### src/rtl/bcd_stopwatch_if.sv
// rtl/bcd_stopwatch_if.sv - button inputs and display outputs of the BCD stopwatch
interface bcd_stopwatch_if;
  logic        btn_start;
  logic        btn_reset;
  logic [15:0] display_data;
  logic        running;
  logic        overflow;

  modport master (
    output btn_start, btn_reset,
    input  display_data, running, overflow
  );

  modport slave (
    input  btn_start, btn_reset,
    output display_data, running, overflow
  );
endinterface

### src/rtl/bcd_stopwatch.sv
// rtl/bcd_stopwatch.sv - four-digit BCD stopwatch with start/stop, reset and "HI" overflow message
module bcd_stopwatch #(
  parameter int TICK_DIV = 1_000_000
) (
  input  logic          clk,
  input  logic          clear,
  bcd_stopwatch_if.slave bus
);

  localparam int PW = (TICK_DIV > 1) ? $clog2(TICK_DIV) : 1;
  localparam logic [PW-1:0] PMAX = PW'(TICK_DIV - 1);
  localparam logic [15:0] MSG_HI = 16'hFFCE;

  typedef enum logic [1:0] {S_IDLE, S_RUN, S_STOP, S_OVF} state_t;

  state_t        state_q, state_d;
  logic [15:0]   digits_q, digits_d;
  logic [PW-1:0] presc_q, presc_d;
  logic          start_q, start_d;
  logic          reset_q, reset_d;
  logic          start_ev, reset_ev, tick;

  function automatic logic [15:0] bcd_inc(input logic [15:0] v);
    logic [15:0] r;
    logic        c;
    r = v;
    c = 1'b1;
    for (int i = 0; i < 4; i++) begin
      if (c) begin
        if (r[i*4 +: 4] == 4'd9) begin
          r[i*4 +: 4] = 4'd0;
        end else begin
          r[i*4 +: 4] = r[i*4 +: 4] + 4'd1;
          c = 1'b0;
        end
      end
    end
    return r;
  endfunction

  assign start_ev = bus.btn_start & ~start_q;
  assign reset_ev = bus.btn_reset & ~reset_q;
  assign tick     = (presc_q == PMAX);

  always_comb begin
    state_d  = state_q;
    digits_d = digits_q;
    presc_d  = presc_q;
    start_d  = bus.btn_start;
    reset_d  = bus.btn_reset;
    unique case (state_q)
      S_IDLE: begin
        digits_d = '0;
        presc_d  = '0;
        if (start_ev) state_d = S_RUN;
      end
      S_RUN: begin
        presc_d = tick ? '0 : presc_q + 1'b1;
        // The stop edge is still a counting cycle, so a coincident tick lands before freezing.
        if (start_ev) state_d = S_STOP;
        if (tick) begin
          if (digits_q == 16'h9999) state_d  = S_OVF;
          else                      digits_d = bcd_inc(digits_q);
        end
      end
      S_STOP: begin
        if (reset_ev) begin
          state_d  = S_IDLE;
          digits_d = '0;
          presc_d  = '0;
        end else if (start_ev) begin
          state_d = S_RUN;
        end
      end
      S_OVF: begin
        if (reset_ev) begin
          state_d  = S_IDLE;
          digits_d = '0;
          presc_d  = '0;
        end
      end
      default: state_d = S_IDLE;
    endcase
  end

  always_ff @(posedge clk) begin
    if (clear) begin
      state_q  <= S_IDLE;
      digits_q <= '0;
      presc_q  <= '0;
      // Buttons held through reset must not fire when clear drops.
      start_q  <= 1'b1;
      reset_q  <= 1'b1;
    end else begin
      state_q  <= state_d;
      digits_q <= digits_d;
      presc_q  <= presc_d;
      start_q  <= start_d;
      reset_q  <= reset_d;
    end
  end

  assign bus.display_data = (state_q == S_OVF) ? MSG_HI : digits_q;
  assign bus.running      = (state_q == S_RUN);
  assign bus.overflow     = (state_q == S_OVF);

endmodule

### src/flat_wrapper.sv
// flat-port wrapper written by rule: the top's interface ports become plain ports
module bcd_stopwatch_flat 
#(
  parameter int TICK_DIV = 1_000_000
)
  (clk, clear, bus_btn_start, bus_btn_reset, bus_display_data, bus_running, bus_overflow);
  bcd_stopwatch_if bus_i ();
  input  logic clk;
  input  logic clear;
  input wire logic [$bits(bus_i.btn_start)-1:0] bus_btn_start;
  input wire logic [$bits(bus_i.btn_reset)-1:0] bus_btn_reset;
  output wire logic [$bits(bus_i.display_data)-1:0] bus_display_data;
  output wire logic [$bits(bus_i.running)-1:0] bus_running;
  output wire logic [$bits(bus_i.overflow)-1:0] bus_overflow;
  assign bus_i.btn_start = bus_btn_start;
  assign bus_i.btn_reset = bus_btn_reset;
  assign bus_display_data = bus_i.display_data;
  assign bus_running = bus_i.running;
  assign bus_overflow = bus_i.overflow;
  bcd_stopwatch #(.TICK_DIV(TICK_DIV)) u_core (.clk(clk), .clear(clear), .bus(bus_i));
endmodule
### config.mk
export PLATFORM = asap7
export DESIGN_NAME = bcd_stopwatch_flat
export DESIGN_NICKNAME = d
export VERILOG_FILES = /design/src/rtl/bcd_stopwatch_if.sv /design/src/rtl/bcd_stopwatch.sv /design/src/flat_wrapper.sv
export SDC_FILE = /design/constraint.sdc
export NUM_CORES = 1
export LEC_CHECK = 0
export BUFFER_PORTS_ARGS = -buffer_cell BUFx2_ASAP7_75t_R
export CAP_MARGIN = 15
export CORE_MARGIN = 1.2
export CORE_UTILIZATION = 42
export CORNER = WC
export DETAILED_ROUTE_END_ITERATION = 10
export GPL_TIMING_DRIVEN = 0
export PLACE_DENSITY = 0.71
export SLEW_MARGIN = 20
export SYNTH_ARGS = -nofsm -noshare
export SYNTH_HDL_FRONTEND = slang
export SYNTH_SLANG_ARGS = --single-unit
### constraint.sdc
# times in ps, capacitances in fF
create_clock -name clk -period 680 [get_ports clk]
set_input_delay 0 -clock clk [delete_from_list [all_inputs] [get_ports clk]]
set_output_delay 0 -clock clk [all_outputs]
set_load 2 [all_outputs]
Word-level counts from Yosys, hierarchy flattened:

Index checks and enable logic that the tools add are counted.

* add/subtract/negate cells: 5
* equal/unequal tests: 16
* multiplexer cells: 36
* bitwise gates (word level): 4
* reductions and logical operators: 6

Operator list (number)
* $mux 16: 4
* $pmux 20 s3: 1
* $pmux 16 s3: 1
* $mux 20: 2
* $mux 4: 7
* $add 20x1->20 const B: 1
* $eq 20x20->1 const B: 1
* $add 4x1->4 const B: 4
* $eq 16x16->1 const B: 1
* $eq 4x4->1 const B: 4
* $mux 1: 14
* $mux 2: 6
* $ne 2x1->1 const B: 6
* $reduce_and 4->1: 3
* $pmux 2 s4: 1
* $eq 2x2->1 const B: 2
* $reduce_and 3->1: 1
* $and 1x1->1: 2
* $eq 2x1->1 const B: 1
* $logic_not 2->1: 1
* $ne 2x2->1 const B: 1
* $not 1->1: 2
* $reduce_or 2->1: 1

* flip-flop bits (word level): 40
* input bits: 4
* output and inout port bits: 18
* word-level logic and storage cells: 75

Depth between registers and ports, before layout:

Gate-level depths: netlist of run 1.

* depth in word-level cells: 17
* depth in mapped cells: 9
* gate-level depth less buffers: 7

Least setup slack after synthesis of run 1:

Ideal clock, no wire load.

* path type: register -> register
* from: reg u_core.presc_q[3]
* to: reg u_core.presc_q[18]
* library setup time: 27.8 ps
* arrival: 528.5 ps
* required time: 652.2 ps
* setup slack: 123.6 ps
* cell stages (with the launch flop): 8
* path buffers: 1
* period minus slack after synthesis: 556.4 ps
* cell sequence: DFFHQNx1 OR5x1 OR5x1 BUFx6f OR3x2 OR4x1 XOR2x2 AND2x4

* longest elaborated chain between the ends: 3
* elaborated cells between the ends (all ways): 4
* classes of those cells: 1 x add/sub; 1 x eq/ne; 2 x mux

RTL lines
* start: declaration: line bcd_stopwatch.sv:18 `logic [PW-1:0] presc_q, presc_d;`
* start signal: assignment: line bcd_stopwatch.sv:97 `presc_q <= presc_d;`
* $add 20x1->20 / $eq 20x20->1 (equally long branches): line bcd_stopwatch.sv:58, bcd_stopwatch.sv:43
* $mux 20 *: line bcd_stopwatch.sv:58 `presc_d = tick ? '0 : presc_q + 1'b1;`
* $pmux 20 s3 *: line bcd_stopwatch.sv:51 `unique case (state_q)`

Every way passes the cells marked *; elsewhere a longest branch is shown, timed or not.
A chain may end at the register's enable or synchronous reset.

Worst setup path in the final report of run 1:

Same ends and word-level chain as after synthesis.

==> qor.csv, run 1 <==
metric;value;unit
grt_pass1_vias;2393;
endpoint;u_core.presc_q[18];
busiest_layer;M2;
cts_buffer_depth;2;
postSynthCellCount;287;
core;80.8;um^2
cts_buffers;5;
timing.rr.end;u_core.presc_q[18];
path_clk_slew;59;ps
drv_slew;0;
r2r_cells;7;
dieArea;133;um^2
swShare;25.5;%
nets;325;
reg2reg_setup_slack;91;ps
grt_usage;5.88;%
status;complete, no violations;
final_common_cell;BUFx2;
synth_area_leader_cell;DFFHQNx1;
period_minus_slack;589;ps
tightest_slew;108;ps
internal_power;68.8;uW
insertion_delay;83;ps
end_kind;flop;
gp_congestion;0.568;
syn_area_per_cell;0.122;um^2
switchingPower;23.8;uW
synth_area_leaders;DFFHQNx1 (33%), NAND2x1 (6.0%), OAI21x1 (5.0%), OR3x1 (4.5%), BUFx2 (4.1%);
vias_per_cell;6.81;
slowest_delay;116;ps
period_share;86.6;%
layout-drive-gt1-share;30.1;%
path_depth;7;
cts-resized-gates;0;
setup-violations-final;0;
critPathKind;reg2reg;
path_max_fanout;7;
wl_per_cell;1.63;um
cts_root_buffer;BUFx2;
crit_arrival;651;ps
boundaryPins;22;
maxCapViolations;0;
use_m4;1.51;%
clock-sinks;40;
synth_fp_nets;291;
firstDrtPassIters;4;
fin_worst_skew;8.93;ps
crit-reg2reg-launch;u_core.presc_q[3];
hold_viol_final;0;
crit_slowest_cell;DFFHQNx1;
power_frac_seq;59.6;%
synthDistinctLibCells;31;
rows;33;
rsz0062_at_grt;false;
drt_iter0_drc;78;
cp-start-kind;flop;
detail-route-antenna-nets;0;
ys_seq_area_share;33.2;%
worstHoldStart;bus_btn_start;
wl_m3;297;um
seq_area;11.7;um^2
synth-seq-cells;40;
cp-startpoint;u_core.presc_q[3];
grt_use_m3;11.1;%
power.density;2350;mW/mm^2
crit_top_cell;OR5x1;
ctsHtreeMaxLevel;2;
layout_common_cells;BUFx2 (54), DFFHQNx1 (40), INVx1 (30);
leakagePower;0.514;uW
area_delta_synth_final;12.9;%
vias;2642;
multi_input_comb_area;20.5;um^2
power_frac_clock;30.1;%
cp.required;742;ps
path_delay_family;simple AND/OR/NAND/NOR gates;
grt_first_pass_wirelength;1060;um
dp_hpwl;462;um
grt_use_m2;14.7;%
start_util;43.5;%
wl_m4;47;um
grt_overflow;0;
routed_wl;632;um
drc;0;
relSlewSlack;66.2;%
cp.buffers_inverters;1;
syn_area;35.1;um^2
max_freq;1700;MHz
setup_tns;0;ps
fillCellCount;429;
p_comb_share;10.3;%
yosysWarningCount;1;
die_h;11.5;um
num_antenna_cells;0;
hold_class;in2reg;
die_w;11.5;um
postLayoutCoreUtil;49.1;%
synth_top_area_share;33.2;%
crit_chain;OR5x1, OR5x1, BUFx6f, OR3x2, OR4x1, XOR2x2, AND2x4;
vdd_drop_max;994;uV
portBuffers;21;
m2Wirelength;276;um
cts_tree;built;
grt_max_degree;12;
power by group through the flow:
| stage | logic, uW | registers [uW] | clock network [uW] |
|---|---|---|---|
| 4_1_cts | 9.62 | 55.5 | 28.2 |
| 3_5_place_dp | 9.13 | 57.9 | 0 |
| 5_1_grt | 10.2 | 55.5 | 29.7 |
| 6_report | 9.61 | 55.5 | 28.1 |
| 2_1_floorplan | 7.48 | 57.8 | 0 |
| 3_3_place_gp | 9.12 | 57.9 | 0 |
per-stage QoR:
| step | instances | instance area (um^2) | worst slack (ps) | hold slack [ps] | power [uW] |
|---|---|---|---|---|---|
| after floorplan | 287 | 35.1 | 124 | 17.0 | 65.3 |
| after global placement | 374 | 38.6 | 104 | 46.6 | 67.0 |
| after detailed placement | 374 | 38.6 | 105 | 46.8 | 67.0 |
| after CTS | 388 | 39.7 | 93.6 | 1.94 | 93.3 |
| after global routing | 388 | 39.7 | 80.8 | 0.223 | 95.4 |
| final | 388 | 39.7 | 91.2 | 3.22 | 93.1 |
state kept, by name, indices dropped and copies added, names as in the netlist:
name / cells
u_core.start_q: 1
u_core.reset_q: 1
u_core.digits_q: 16
u_core.presc_q: 20
u_core.state_q: 2
synth_stat cells (all sizes together):
master	number
DFFHQN	40
INV	30
NAND2	24
BUF	22
OR3	19
OAI21	15
AO21	13
NOR2	13
OR4	13
AND2	12
AND3	11
AND4	11
AND5	8
AOI21	8
OA21	8
AOI211	7
AO32	6
OA211	6
OR2	6
XOR2	5
OR5	3
NAND3	2
NOR3	2
AO221	1
OA31	1
OAI22	1
cells by family after synthesis:
logic type | after synthesis | synth area share [%]
AO/OA/AOI/OAI | 66 | 22.1
buffers and inverters | 52 | 8.55
AND/OR/NAND/NOR | 124 | 33.9
XOR/XNOR | 5 | 2.28
flip-flops | 40 | 33.2
per-layer routing:
| metal | share of wire [%] | vias to the layer above |
|---|---|---|
| M6 | 0 | 0 |
| M4 | 7.4 | 14 |
| M2 | 44 | 1430 |
| M7 | 0 | - |
| M1 | - | 1086 |
| M5 | 1.6 | 0 |
| M3 | 47 | 112 |
cell type report:
cell class / instances / share of cell area (%)
repair buffers: 27 / 4.96
multi-input cells: 195 / 51.6
well taps: 66 / 4.85
plain buffers: 22 / 4.26
clock buffers: 8 / 1.58
flip-flops and latches: 40 / 29.4
inverters: 30 / 3.31
worst reg2reg max path, stage by stage (launching register included):
cell      delay, ps
DFFHQNx1        116
OR5x1           103
OR5x1            84
BUFx6f           36
OR3x2            67
OR4x1            77
XOR2x2           59
AND2x4           27
timing repair:
action,CTS,global route
hold buffers,6,0
endpoints found under the hold margin,7,0
setup buffers,0,0
worst min path at each step:
stage,end,depth (start not counted)
final,u_core.start_q,4
after global routing,u_core.start_q,4
after CTS,u_core.start_q,4
after detailed placement,u_core.start_q,2
after global placement,u_core.start_q,2
after floorplan,u_core.reset_q,1
No activity file was read; power rests on OpenSTA's default activity.
==> run 2, diff against run 1 <==
PLACE_DENSITY = unset   (was 0.71)
==> run 2 against run 1 <==
Against the previous run: wire length increased by 5.4%; worst setup slack improved by 6.6 ps; sequential cell count unchanged; sequential share of layout area unchanged; largest cell class unchanged; critical path type unchanged; die area unchanged; sequential power about the same; first-iteration DRC count decreased by 35%; global-route usage increased by 0.32 points; highest routed layer unchanged.
==> qor.csv, run 2 (synthesis gave the netlist of run 1 again) <==
metric;value;unit
relSlewSlack;60.9;%
power.density;2350;mW/mm^2
slowest_delay;119;ps
routed_wl;666;um
gp_congestion;0.544;
path_max_fanout;7;
start_util;43.5;%
period_minus_slack;582;ps
boundaryPins;22;
hold_viol_final;0;
die_w;11.5;um
die_h;11.5;um
dp_hpwl;485;um
placed_area;38.6;um^2
layout-drive-gt1-share;30.1;%
top_register;u_core.presc_q;
crit_chain;OR5x1, OR5x1, BUFx6f, OR3x2, OR4x1, XOR2x2, AND2x4;
vias;2620;
final_common_cell;BUFx2;
crit_slowest_cell;DFFHQNx1;
cp-start-kind;flop;
rows;33;
num_antenna_cells;0;
vias_per_cell;6.75;
worstHoldStart;bus_btn_start;
final_area;39.7;um^2
core;80.8;um^2
nets;325;
drc;0;
grt_usage;6.20;%
clock-sinks;40;
status;complete, no violations;
setup_tns;0;ps
rsz0062_at_grt;false;
largest_reg_flops;20;
cts_setup_buffers;0;
setup_slack;97.8;ps
cts_buffer_depth;2;
maxCapViolations;0;
ctsHtreeMaxLevel;2;
place_ws;104;ps
grt_overflow;0;
drt_iter0_drc;51;
leakagePower;0.514;uW
firstDrtPassIters;3;
tightest_slew;125;ps
insertion_delay;81;ps
hold_class;in2reg;
detail-route-antenna-nets;0;
area_delta_synth_final;12.9;%
layout_common_cells;BUFx2 (54), DFFHQNx1 (40), INVx1 (30);
postLayoutCoreUtil;49.1;%
setup-violations-final;0;
max_freq;1720;MHz
fin_worst_skew;8.75;ps
vdd_drop_max;683;uV
fillCellCount;458;
cp.required;742;ps
crit_top_cell;OR5x1;
crit_arrival;644;ps
period_share;85.6;%
reg_top3;u_core.presc_q: 20 flops, u_core.digits_q: 16 flops, u_core.state_q: 2 flops;
crit-reg2reg-launch;u_core.presc_q[0];
end_kind;flop;
cp-startpoint;u_core.presc_q[0];
cts_buffers;5;
cts_root_buffer;BUFx2;
wl_per_cell;1.72;um
grt_first_pass_wirelength;1100;um
critPathKind;reg2reg;
cts_tree;built;
dieArea;133;um^2
drv_slew;0;
cts-resized-gates;0;
grt_max_degree;12;
grt_pass1_vias;2400;
portBuffers;21;
path_clk_slew;56;ps
==> run 2: cell counts in the layout (fill, tap and decap cells not counted) <==
No cell type changed its count.
==> run 2: final cells by class <==
type / count / area [um^2] / area share, %
plain buffers: 22 / 1.69 / 4.26
clock buffers: 8 / 0.627 / 1.58
inverters: 30 / 1.31 / 3.31
multi-input cells: 195 / 20.5 / 51.6
flip-flops and latches: 40 / 11.7 / 29.4
well taps: 66 / 1.92 / 4.85
repair buffers: 27 / 1.97 / 4.96
==> run 2: through the flow <==
stage	power [uW]	instances	hold slack [ps]
2_1_floorplan	65.3	287	17.0
6_report	93.2	388	4.58
5_1_grt	96.1	388	0.380
3_3_place_gp	67.1	374	47.0
3_5_place_dp	67.1	374	47.2
4_1_cts	94.0	388	1.16
==> run 2: per-layer routing <==
metal  vias up  wire length (um)  global-route usage [%]
M4          17                43                    1.45
M6           0                 0                       0
M2        1421               310                    15.7
M3          96               302                    11.6
M1        1086                 -                       -
M5           0                 9                    1.37
M7           -                 0                       0
==> run 2: timing repair <==
item / CTS / global route
hold buffers: 6 / 0
setup endpoints to repair: 0 / 0
endpoints found under the hold margin: 7 / 0
==> run 2: critical path, delay by kind of cell, from the launching register on <==
family                 cells  cell delay [ps]
AND/OR/NAND/NOR            5              349
flip-flops                 1              119
XOR/XNOR                   1               59
buffers and inverters      1               36
==> run 2: where the power goes <==
part           leakage [uW]  internal (uW)  switching [uW]
combinational         0.404           3.76            5.51
clock               0.00849           10.2            17.8
sequential            0.102           54.9           0.474
total                 0.514           68.9            23.8
==> run 2: worst paths after layout <==
check	end	slack, ps	cells past startpoint
setup / recovery	u_core.presc_q[18]	98	7
hold / removal	u_core.start_q	5	4
setup reg to reg	u_core.presc_q[18]	98	7
hold reg to reg	u_core.digits_q[2]	94	1
==> run 3, diff against run 2 <==
PLACE_DENSITY = 0.68   (was unset)
==> run 3 against run 2 <==
Against the previous run: sequential cell count unchanged; global-route usage up 0.053 points; wire length down 0.30%; largest cell class unchanged; via count up 0.61%; clock-buffer cell count unchanged; combinational power about the same; clock power about the same; register-to-register slack worse by 6 ps; non-clock buffer count up 1.
==> qor.csv, run 3 (synthesis gave the netlist of run 1 again) <==
metric;value;unit
status;complete, no violations;
period_share;86.6;%
drc;0;
fin_worst_skew;9.21;ps
m2Wirelength;282;um
portBuffers;21;
grt_first_pass_wirelength;1130;um
wl_m3;327;um
relSlewSlack;62.7;%
die_w;11.5;um
crit_arrival;653;ps
largest_reg_flops;20;
grt_overflow;0;
boundaryPins;22;
firstDrtPassIters;3;
reg_top3;u_core.presc_q: 20 flops, u_core.digits_q: 16 flops, u_core.state_q: 2 flops;
power.total;93.3;uW
num_antenna_cells;0;
power_frac_seq;59.5;%
cp-start-kind;flop;
grt_usage;6.25;%
power_frac_clock;30.1;%
fillCellCount;419;
final_common_cell;BUFx2;
detail-route-antenna-nets;0;
cts_buffers;5;
hold_class;in2reg;
grt_max_degree;12;
switchingPower;23.9;uW
place_inst;374;
nets;326;
setup_tns;0;ps
final_cells;389;
start_util;43.5;%
cts_tree;built;
dp_hpwl;485;um
cts_root_buffer;BUFx2;
routed_wl;664;um
vdd_drop_max;778;uV
drv_slew;0;
clock-sinks;40;
end_kind;flop;
internal_power;68.9;uW
drt_iter0_drc;54;
placed_area;38.6;um^2
r2r_cells;7;
die_h;11.5;um
leakagePower;0.515;uW
vias;2636;
max_freq;1700;MHz
rows;33;
dieArea;133;um^2
layout_common_cells;BUFx2 (55), DFFHQNx1 (40), INVx1 (30);
final_area;39.7;um^2
p_comb_share;10.4;%
reg2reg_setup_slack;91;ps
wl_m4;40;um
power.density;2350;mW/mm^2
layout-drive-gt1-share;30.3;%
hold_viol_final;0;
vias_per_cell;6.78;
cts_buffer_depth;2;
path_max_fanout;7;
ctsHtreeMaxLevel;2;
swShare;25.6;%
insertion_delay;84;ps
rsz0062_at_grt;false;
cp.required;745;ps
period_minus_slack;589;ps
hold_path_depth;4;
grt_pass1_vias;2524;
path_clk_slew;56;ps
area_delta_synth_final;13.1;%
core;80.8;um^2
critPathKind;reg2reg;
gp_congestion;0.549;
wl_per_cell;1.71;um
setup-violations-final;0;
top_register;u_core.presc_q;
tightest_slew;119;ps
maxCapViolations;0;
[run 3: cell count changes in the layout (fill, tap and decap cells not counted), sizes merged]
cell  previous run  this run
BUF             57        58
[run 3: area by class of cell]
| class | count | area, um^2 | area share [%] |
|---|---|---|---|
| inverters | 30 | 1.31 | 3.30 |
| clock buffers | 8 | 0.627 | 1.58 |
| multi-input cells | 195 | 20.5 | 51.5 |
| repair buffers | 28 | 2.04 | 5.14 |
| plain buffers | 22 | 1.69 | 4.26 |
| flip-flops and latches | 40 | 11.7 | 29.4 |
| well taps | 66 | 1.92 | 4.84 |
[run 3: worst paths after layout]
| check | startpoint | to |
|---|---|---|
| setup reg to reg | u_core.presc_q[3] | u_core.presc_q[18] |
| hold / removal | bus_btn_reset | u_core.reset_q |
| hold reg to reg | u_core.digits_q[2] | u_core.digits_q[2] |
| setup / recovery | u_core.presc_q[3] | u_core.presc_q[18] |
[run 3: repair_timing]
action                                  CTS  global route
endpoints found under the setup margin    0             0
endpoints found under the hold margin     6             1
hold buffers                              6             1
setup buffers                             0             0
gates resized for setup                   0             0
[run 3: power by group through the flow]
stage                     clock (uW)  sequential (uW)  combinational, uW
after floorplan                    0             57.8               7.48
after global placement             0             57.9               9.14
after detailed placement           0             57.9               9.19
after CTS                       28.5             55.5               9.67
after global routing            30.2             55.6               10.2
final                           28.1             55.5               9.70
[run 3: per-layer routing]
layer / track usage [%] / vias to the layer above / part of all wire (%)
M7: 0 / - / 0
M1: - / 1088 / -
M5: 1.68 / 0 / 2.1
M2: 14.7 / 1426 / 42
M4: 1.60 / 25 / 6.0
M6: 0 / 0 / 0
M3: 12.4 / 97 / 49
[run 3: through the flow]
step / worst slack, ps / hold WS [ps] / util (%)
final: 91.5 / 9.40 / 49.2
after global routing: 76.3 / 5.26 / 49.2
after CTS: 90.5 / 4.64 / 49.1
after detailed placement: 98.6 / 48.4 / 47.7
after global placement: 104 / 48.2 / 47.7
after floorplan: 124 / 17.0 / -
[run 3: critical path, stage by stage (launching register included)]
cell and delay, ps:
DFFHQNx1 116, OR5x1 103, OR5x1 83, BUFx6f 36
OR3x2 67, OR4x1 78, XOR2x2 59, AND2x4 27
